**src/rtl/imem_loader.sv**
```systemverilog
// Instruction-memory loader: takes a framed byte stream (count, big-endian words, XOR checksum),
// writes the words to sequential addresses from 0 and holds the CPU stalled for the whole session.
module imem_loader #(
    parameter int ADDR_W = 8
) (
    input  logic              CLK,
    input  logic              RST,
    input  logic              START,
    input  logic [7:0]        RX_DATA,
    input  logic              RX_VALID,
    output logic              RX_READY,
    output logic              WR_EN,
    output logic [ADDR_W-1:0] WR_ADDR,
    output logic [15:0]       WR_DATA,
    output logic              CPU_HOLD,
    output logic              BUSY,
    output logic              DONE,
    output logic              ERR
);

    typedef enum logic [2:0] {
        S_IDLE,
        S_COUNT,
        S_HI,
        S_LO,
        S_WRITE,
        S_CSUM,
        S_FIN
    } state_t;

    state_t            state, state_nx;
    logic [7:0]        n_words;
    logic [7:0]        words;
    logic [7:0]        csum;
    logic [7:0]        hi_byte;
    logic [ADDR_W-1:0] addr;
    logic [ADDR_W-1:0] wr_addr_q;
    logic [15:0]       wr_data_q;
    logic              err_q;
    logic              xfer;

    always_comb begin
        RX_READY = (state == S_COUNT) || (state == S_HI) ||
                   (state == S_LO)    || (state == S_CSUM);
        xfer     = RX_VALID && RX_READY;
        WR_EN    = (state == S_WRITE);
        BUSY     = (state != S_IDLE);
        CPU_HOLD = (state != S_IDLE);
        DONE     = (state == S_FIN);
        WR_ADDR  = wr_addr_q;
        WR_DATA  = wr_data_q;
        ERR      = err_q;
    end

    always_comb begin
        state_nx = state;
        case (state)
            S_IDLE:  if (START) state_nx = S_COUNT;
            S_COUNT: if (xfer)  state_nx = (RX_DATA == 8'd0) ? S_CSUM : S_HI;
            S_HI:    if (xfer)  state_nx = S_LO;
            S_LO:    if (xfer)  state_nx = S_WRITE;
            // words never exceeds 254 here, so the 8-bit increment cannot wrap
            S_WRITE: state_nx = ((words + 8'd1) == n_words) ? S_CSUM : S_HI;
            S_CSUM:  if (xfer)  state_nx = S_FIN;
            S_FIN:   state_nx = S_IDLE;
            default: state_nx = S_IDLE;
        endcase
    end

    always_ff @(posedge CLK) begin
        if (RST) begin
            state     <= S_IDLE;
            n_words   <= '0;
            words     <= '0;
            csum      <= '0;
            hi_byte   <= '0;
            addr      <= '0;
            wr_addr_q <= '0;
            wr_data_q <= '0;
            err_q     <= 1'b0;
        end else begin
            state <= state_nx;
            case (state)
                S_IDLE: begin
                    if (START) begin
                        err_q <= 1'b0;
                        words <= '0;
                        addr  <= '0;
                        csum  <= '0;
                    end
                end
                S_COUNT: begin
                    if (xfer) begin
                        n_words <= RX_DATA;
                        csum    <= RX_DATA;
                    end
                end
                S_HI: begin
                    if (xfer) begin
                        hi_byte <= RX_DATA;
                        csum    <= csum ^ RX_DATA;
                    end
                end
                S_LO: begin
                    // Address/data are captured here so they persist after the write cycle
                    if (xfer) begin
                        wr_data_q <= {hi_byte, RX_DATA};
                        wr_addr_q <= addr;
                        csum      <= csum ^ RX_DATA;
                    end
                end
                S_WRITE: begin
                    addr  <= addr + 1'b1;
                    words <= words + 8'd1;
                end
                S_CSUM: begin
                    if (xfer) err_q <= (RX_DATA != csum);
                end
                default: ;
            endcase
        end
    end

endmodule

```
**config.mk**
```make
export PLATFORM = asap7
export DESIGN_NAME = imem_loader
export DESIGN_NICKNAME = d
export VERILOG_FILES = /design/src/rtl/imem_loader.sv
export SDC_FILE = /design/constraint.sdc
export NUM_CORES = 1
export LEC_CHECK = 0
export BUFFER_PORTS_ARGS = -buffer_cell BUFx2_ASAP7_75t_R
export CELL_PAD_IN_SITES_DETAIL_PLACEMENT = 1
export CELL_PAD_IN_SITES_GLOBAL_PLACEMENT = 1
export CORE_ASPECT_RATIO = 1.25
export CORE_MARGIN = 2
export CORE_UTILIZATION = 47
export CORNER = BC
export CTS_CLUSTER_DIAMETER = 10
export DETAILED_ROUTE_END_ITERATION = 10
export PLACE_DENSITY = 0.91
export REMOVE_ABC_BUFFERS = 1
export SETUP_SLACK_MARGIN = 2.0
export SYNTH_ARGS = -nofsm -noshare
export SYNTH_HDL_FRONTEND = slang
export SYNTH_SLANG_ARGS = --single-unit
```
**constraint.sdc**
```tcl
# times in ps, capacitances in fF
create_clock -name CLK -period 290 [get_ports CLK]
set_input_delay 29 -clock CLK [delete_from_list [all_inputs] [get_ports CLK]]
set_output_delay 29 -clock CLK [all_outputs]
set_load 0.5 [all_outputs]
```
==> results of run 1 <==
## tightest hold or removal path, delay by kind of cell
family / cells / cell delay [ps]
AOI/OAI and AO/OA: 1 / 8
buffers and inverters: 2 / 32
## layer usage
metal | vias up | GRT usage
M1 | 1408 | -
M2 | 1909 | 0.117
M3 | 147 | 0.132
M4 | 39 | 0.0240
M5 | 0 | 0.0183
M6 | 0 | 0
M7 | - | 0
## sequential cells by signal (all words and copies together), names as in the netlist
signal   flops
ERR          1
WR_ADDR      8
WR_DATA     16
addr         8
csum         8
hi_byte      8
n_words      8
state        3
words        8
## per-stage QoR
| step | setup WS, ps | cell area (um2) | hold slack [ps] |
|---|---|---|---|
| 2_1_floorplan | 38.5 | 48.9 | 23.7 |
| 3_3_place_gp | 73.2 | 55.0 | 49.4 |
| 3_5_place_dp | 71.1 | 55.0 | 50.6 |
| 4_1_cts | 74.9 | 56.6 | 10.1 |
| 5_1_grt | 68.3 | 56.6 | 9.37 |
| 6_report | 74.5 | 56.6 | 10.8 |
## final cells by class
type / count / area (um2) / area share
multi-input cells: 252 / 27.0 / 0.476
flip-flops and latches: 68 / 19.8 / 0.350
repair buffers: 48 / 3.65 / 0.0644
well taps: 84 / 2.45 / 0.0433
inverters: 49 / 2.16 / 0.0381
clock buffers: 12 / 1.34 / 0.0237
clock inverters: 3 / 0.248 / 0.00438
## cells by family (layout without fill, tap and decap cells)
family,after synthesis,count (layout)
flops,68,68
xor+xnor,22,22
buf+inv,76,112
compound gates,104,104
simple gates,126,126
## layout by cell type (no fill, tap or decap), types with 2 or more instances in the layout
| cell type | count |
|---|---|
| NOR2x1 | 7 |
| OR3x2 | 2 |
| AO21x1 | 16 |
| NOR3x1 | 2 |
| BUFx3 | 5 |
| AOI21x1 | 7 |
| BUFx4 | 9 |
| INVx1 | 48 |
| DFFHQNx1 | 68 |
| OR4x1 | 6 |
| AND3x1 | 14 |
| AND2x2 | 14 |
| OR3x1 | 15 |
| OA21x2 | 9 |
| OR2x2 | 11 |
| OAI21x1 | 13 |
| BUFx2 | 43 |
| AND4x1 | 3 |
| OA211x2 | 46 |
| INVx3 | 2 |
| AOI211x1 | 2 |
| NAND2x1 | 46 |
| AO32x1 | 8 |
| XOR2x2 | 5 |
| XNOR2x2 | 16 |
## report_power, final
part / switching [mW] / internal, mW / leakage, nW
clock: 0.130 / 0.116 / 1.22
combinational: 0.282 / 0.278 / 24.8
sequential: 0.0437 / 0.454 / 11.2
## path summary, 6_finish.rpt
kind / to / slack, ps / cells past startpoint
max reg2reg: state[2]$_SDFFE_PP0P_ / 75 / 6
min reg2reg: addr[6]$_SDFFE_PP0P_ / 50 / 2
max: state[2]$_SDFFE_PP0P_ / 75 / 6
min: words[6]$_SDFFE_PP0P_ / 11 / 3
==> impl_metrics.yaml, run 1 <==
clocking:
  clk_latency_ps: 47
  cts-root-buf: "BUFx4"
  cts_resized: 0
  cts_tree: "built"
  clk_pin_slew_worst_paths_ps: 17
  cts_sinks: 68
  post-cts-setup-buffers: 0
  cts_buffer_depth: 2
  cts_max_level: 3
  cts_hold_buf: 1
  cts_made_buffers: 9
sta:
  final-hold-violation-count: 0
  layout_min_cycle_time_ps: 215
  slew_violations: 0
  setup_viol: 0
  tns_ps: 0
  tightest_slew_ps: 103
  fin_skew_ps: 3.64
  finalCritPeriodShare: 0.743
  fmax_mhz: 4640
  slew_headroom: 0.678
  rsz0062_at_grt: "no"
placed_design:
  placed_cells_incl_taps: 500
  io_buffers: 41
  globalplace.congestion: 0.564
  dp_hpwl_um: 748
drt:
  drtIter0Drc: 123
  drc: 0
  drt_first_pass_iters: 3
  wl_m4_um: 80
  vias: 3503
  routed_wirelength_mm: 1.03
  antenna_left: 0
  wire_per_inst_um: 1.99
  drt-m2-wl_um: 363
  m3WireLength_um: 541
  avgViaCountPerCell: 6.79
  highest_layer: "M5"
synth:
  synthTopCellsByCount: "DFFHQNx1 (68), INVx1 (48), NAND2x1 (46), OA211x2 (46), BUFx2 (22)"
  synth.largest_area_cell: "DFFHQNx1"
  yosysMostFrequentCell: "DFFHQNx1"
  syn_avg_cell_area_um2: 0.129
  yosysTopAreaCellShare: 0.388
  synthAdderAreaFrac: 0
  synth_seq_area_share: 0.388
  netlist_area_um2: 51.0
  synth-simple-area-share: 0.227
  ys_types: 35
  synth_xor_area_frac: 0.0694
  yosys-top-cells-area: "DFFHQNx1 (39%), OA211x2 (11%), NAND2x1 (7.9%)"
  synth_top_flop_cell: "DFFHQNx1"
  synth_comb_area_leader: "compound AO/OA/AOI/OAI gates"
  async_flop_share: 0
  ys_seq_elements: 68
  yosys_warnings: 1
  syn_inst: 396
  synth_compound_area_frac: 0.232
flow_run:
  cap_violations: 0
setup_path:
  path_class: "reg2reg"
  worstSetupEndpointType: "flip-flop"
  critPathMaxFanout: 7
  crit_buf_inv: 0
  critPathArrivalTime_ps: 254
  max_stage_delay_ps: 53
  path_delay_family: "simple AND/OR/NAND/NOR gates"
  cp_slowest_cell: "DFFHQNx1"
  cp-startpoint: "words[1]$_SDFFE_PP0P_"
  cp.required_ps: 329
  regToRegStartpoint: "words[1]$_SDFFE_PP0P_"
  cp_cell_sequence: "OR5x2 -> NOR3x1 -> OR3x1 -> AND3x1 -> AND4x1 -> OA211x2"
  start_kind: "flip-flop"
die:
  die_area_um2: 208
  row_count: 42
  initial_core_util: 0.487
  die_y_um: 15.7
  die_w_um: 13.3
  design.portCount: 42
  core-area_um2: 105
worst_hold_path:
  hold_path_class: "in2reg"
  hp-start: "RST"
layout:
  n_fill_cell: 725
  area_growth_pct: 10.9
  drive_gt1_frac: 0.403
  fin_nets: 440
  fin_cells: 516
  diodes: 0
  fin_util: 0.541
grt:
  gr-total-overflow: 0
  grt_pass1_wl_mm: 1.66
  grt_pass1_vias: 3494
  grt_use_total: 0.0603
  grt_max_degree: 42
power:
  powerDensity_mw_per_mm2: 23000
  ir_worst_vdd_uv: 7080
  p_leak_nw: 37.2
  p_total_mw: 1.30
status:
  status: "finished, final reports clean"
(Power assumes the default switching activity.)
==> run 2, diff against run 1 <==
==> constraint.sdc (replaced) <==
# times in ps, capacitances in fF
create_clock -name CLK -period 200 [get_ports CLK]
set_input_delay 20 -clock CLK [delete_from_list [all_inputs] [get_ports CLK]]
set_output_delay 20 -clock CLK [all_outputs]
set_load 0.5 [all_outputs]
==> run 2 against run 1 <==
Compared with the run above:
- worst setup slack worse by 72 ps
- total power is 68% higher
- critical path depth is 1 higher
- worst hold slack worse by 9.5 ps
- clock-buffer cell count is 2 higher
- die area stayed put
- cell area is 8.5% higher
- final cell count is 7.4% higher
- sequential power is 45% higher
- register-to-register slack worse by 72 ps
- wire length is 15% higher
- critical path type unchanged
- critical endpoint is now addr[7]$_SDFFE_PP0P_
- highest routed layer unchanged
==> impl_metrics.yaml, run 2 (synthesis results as in run 1) <==
drt:
  vias: 3793
  drtIter0Drc: 148
  drt_first_pass_iters: 4
  antenna_left: 0
  wire_per_inst_um: 2.13
  drc: 0
  avgViaCountPerCell: 6.85
  routed_wirelength_mm: 1.18
die:
  die_w_um: 13.3
  design.portCount: 42
  row_count: 42
  core-area_um2: 105
  initial_core_util: 0.487
  die_area_um2: 208
  die_y_um: 15.7
grt:
  grt_pass1_vias: 3557
  grt_max_degree: 55
  grt_use_total: 0.0666
  grt_pass1_wl_mm: 1.80
  gr-total-overflow: 0
layout:
  diodes: 0
  drive_gt1_frac: 0.457
  largest_reg_flops: 16
  fin_nets: 477
  design_area_um2: 61.4
  layout_commonest_cell: "DFFHQNx1"
  area_growth_pct: 20.3
  fin_util: 0.587
  layout_common_cells: "DFFHQNx1 (68), INVx1 (46), OA211x2 (46)"
  fin_cells: 554
clocking:
  cts_sinks: 68
  cts_buffer_depth: 2
  clk_latency_ps: 47
  cts_made_buffers: 9
  cts_max_level: 3
  cts-root-buf: "BUFx4"
  cts_tree: "built"
  clk_pin_slew_worst_paths_ps: 18
flow_run:
  cap_violations: 0
power:
  p_leak_nw: 44.0
  powerDensity_mw_per_mm2: 35600
  p_sw_uw: 719
  swShare: 0.329
  p_total_mw: 2.19
  ir_worst_vdd_uv: 9600
  power_frac_clock: 0.241
  seqPwrFrac: 0.329
  p_comb_frac: 0.430
  internal_power_mw: 1.47
sta:
  layout_min_cycle_time_ps: 198
  fmax_mhz: 5060
  final-hold-violation-count: 0
  finalCritPeriodShare: 0.989
  worst_slack_ps: 2.24
  fin_skew_ps: 2.89
  slew_headroom: 0.809
  slew_violations: 0
  rsz0062_at_grt: "yes"
  setup_viol: 0
  tightest_slew_ps: 61.1
placed_design:
  placed_area_um2: 57.2
  placed_cells_incl_taps: 523
  io_buffers: 41
  dp_slack_ps: 0.833
  dp_hpwl_um: 799
  globalplace.congestion: 0.550
setup_path:
  path_delay_family: "simple AND/OR/NAND/NOR gates"
  start_kind: "flip-flop"
  reg2reg_slack_ps: 2
  cp.required_ps: 240
  crit_buf_inv: 1
  regToRegStartpoint: "state[0]$_SDFFE_PP0P_"
  critPathMaxFanout: 2
  cp-startpoint: "state[0]$_SDFFE_PP0P_"
  max_stage_delay_ps: 44
  reg2reg_depth: 7
  critPathArrivalTime_ps: 237
  worstSetupEndpointType: "flip-flop"
  cp_slowest_cell: "DFFHQNx1"
  cp_cell_sequence: "BUFx3 -> NAND2x2 -> AO21x1 -> OR5x1 -> OR3x1 -> XOR2x2 -> AND2x2"
  path_depth: 7
  path_class: "reg2reg"
worst_hold_path:
  hp-start: "RX_DATA[7]"
  whs_path_depth: 2
  hold_path_class: "in2reg"
status:
  status: "finished, final reports clean"
run 2: changes by cell type in the layout (fill, tap and decap cells not counted), sizes merged:
cell / change
BUF: +39
INV: -1
run 2: path summary, 6_finish.rpt:
kind	endpoint
worst max-delay path	addr[7]$_SDFFE_PP0P_
worst max register to register	addr[7]$_SDFFE_PP0P_
worst min register to register	addr[4]$_SDFFE_PP0P_
worst min-delay path	n_words[7]$_SDFFE_PP0P_
run 2: area by class of cell:
type	count	area, um2
fill	752	43.3
multi-input combinational	252	27.1
sequential	68	19.8
timing repair buffer	85	7.35
tap	84	2.45
clock buffer	14	2.33
inverter	49	2.20
clock inverter	2	0.190
run 2: what timing repair did:
action / in CTS / in global routing
hold endpoints to repair: 6 / 0
hold buffers: 1 / 0
pin swaps: 0 / 12
setup buffers: 9 / 6
cloned: 0 / 0
gates resized for setup: 5 / 4
endpoints found under the setup margin: 3 / 8
run 2: per-stage QoR:
stage / setup TNS [ps] / hold slack, ps
floorplan: -1603 / 14.7
global placement: 0 / 41.6
detailed placement: 0 / 43.2
CTS: 0 / 1.03
global route: -1.87 / 0.0710
finish: 0 / 1.26
run 2: power groups by stage:
stage	logic, mW	clock network (mW)	registers (mW)
finish	0.941	0.527	0.720
global route	0.981	0.541	0.723
CTS	0.911	0.524	0.722
detailed placement	0.869	0	0.742
global placement	0.853	0	0.740
floorplan	0.648	0	0.763
run 2: routing by layer:
layer,up-vias,track usage,wire length [um]
M7,-,0,0
M6,0,0,0
M5,0,0.0214,44
M4,42,0.0221,96
M3,196,0.150,636
M2,2072,0.128,402
M1,1483,-,-
run 2: worst register-to-register path, stage delays in order (launching register included):
cell and delay, ps:
DFFHQNx1 44, BUFx3 18, NAND2x2 7, AO21x1 21, OR5x1 38, OR3x1 25, XOR2x2 25, AND2x2 14
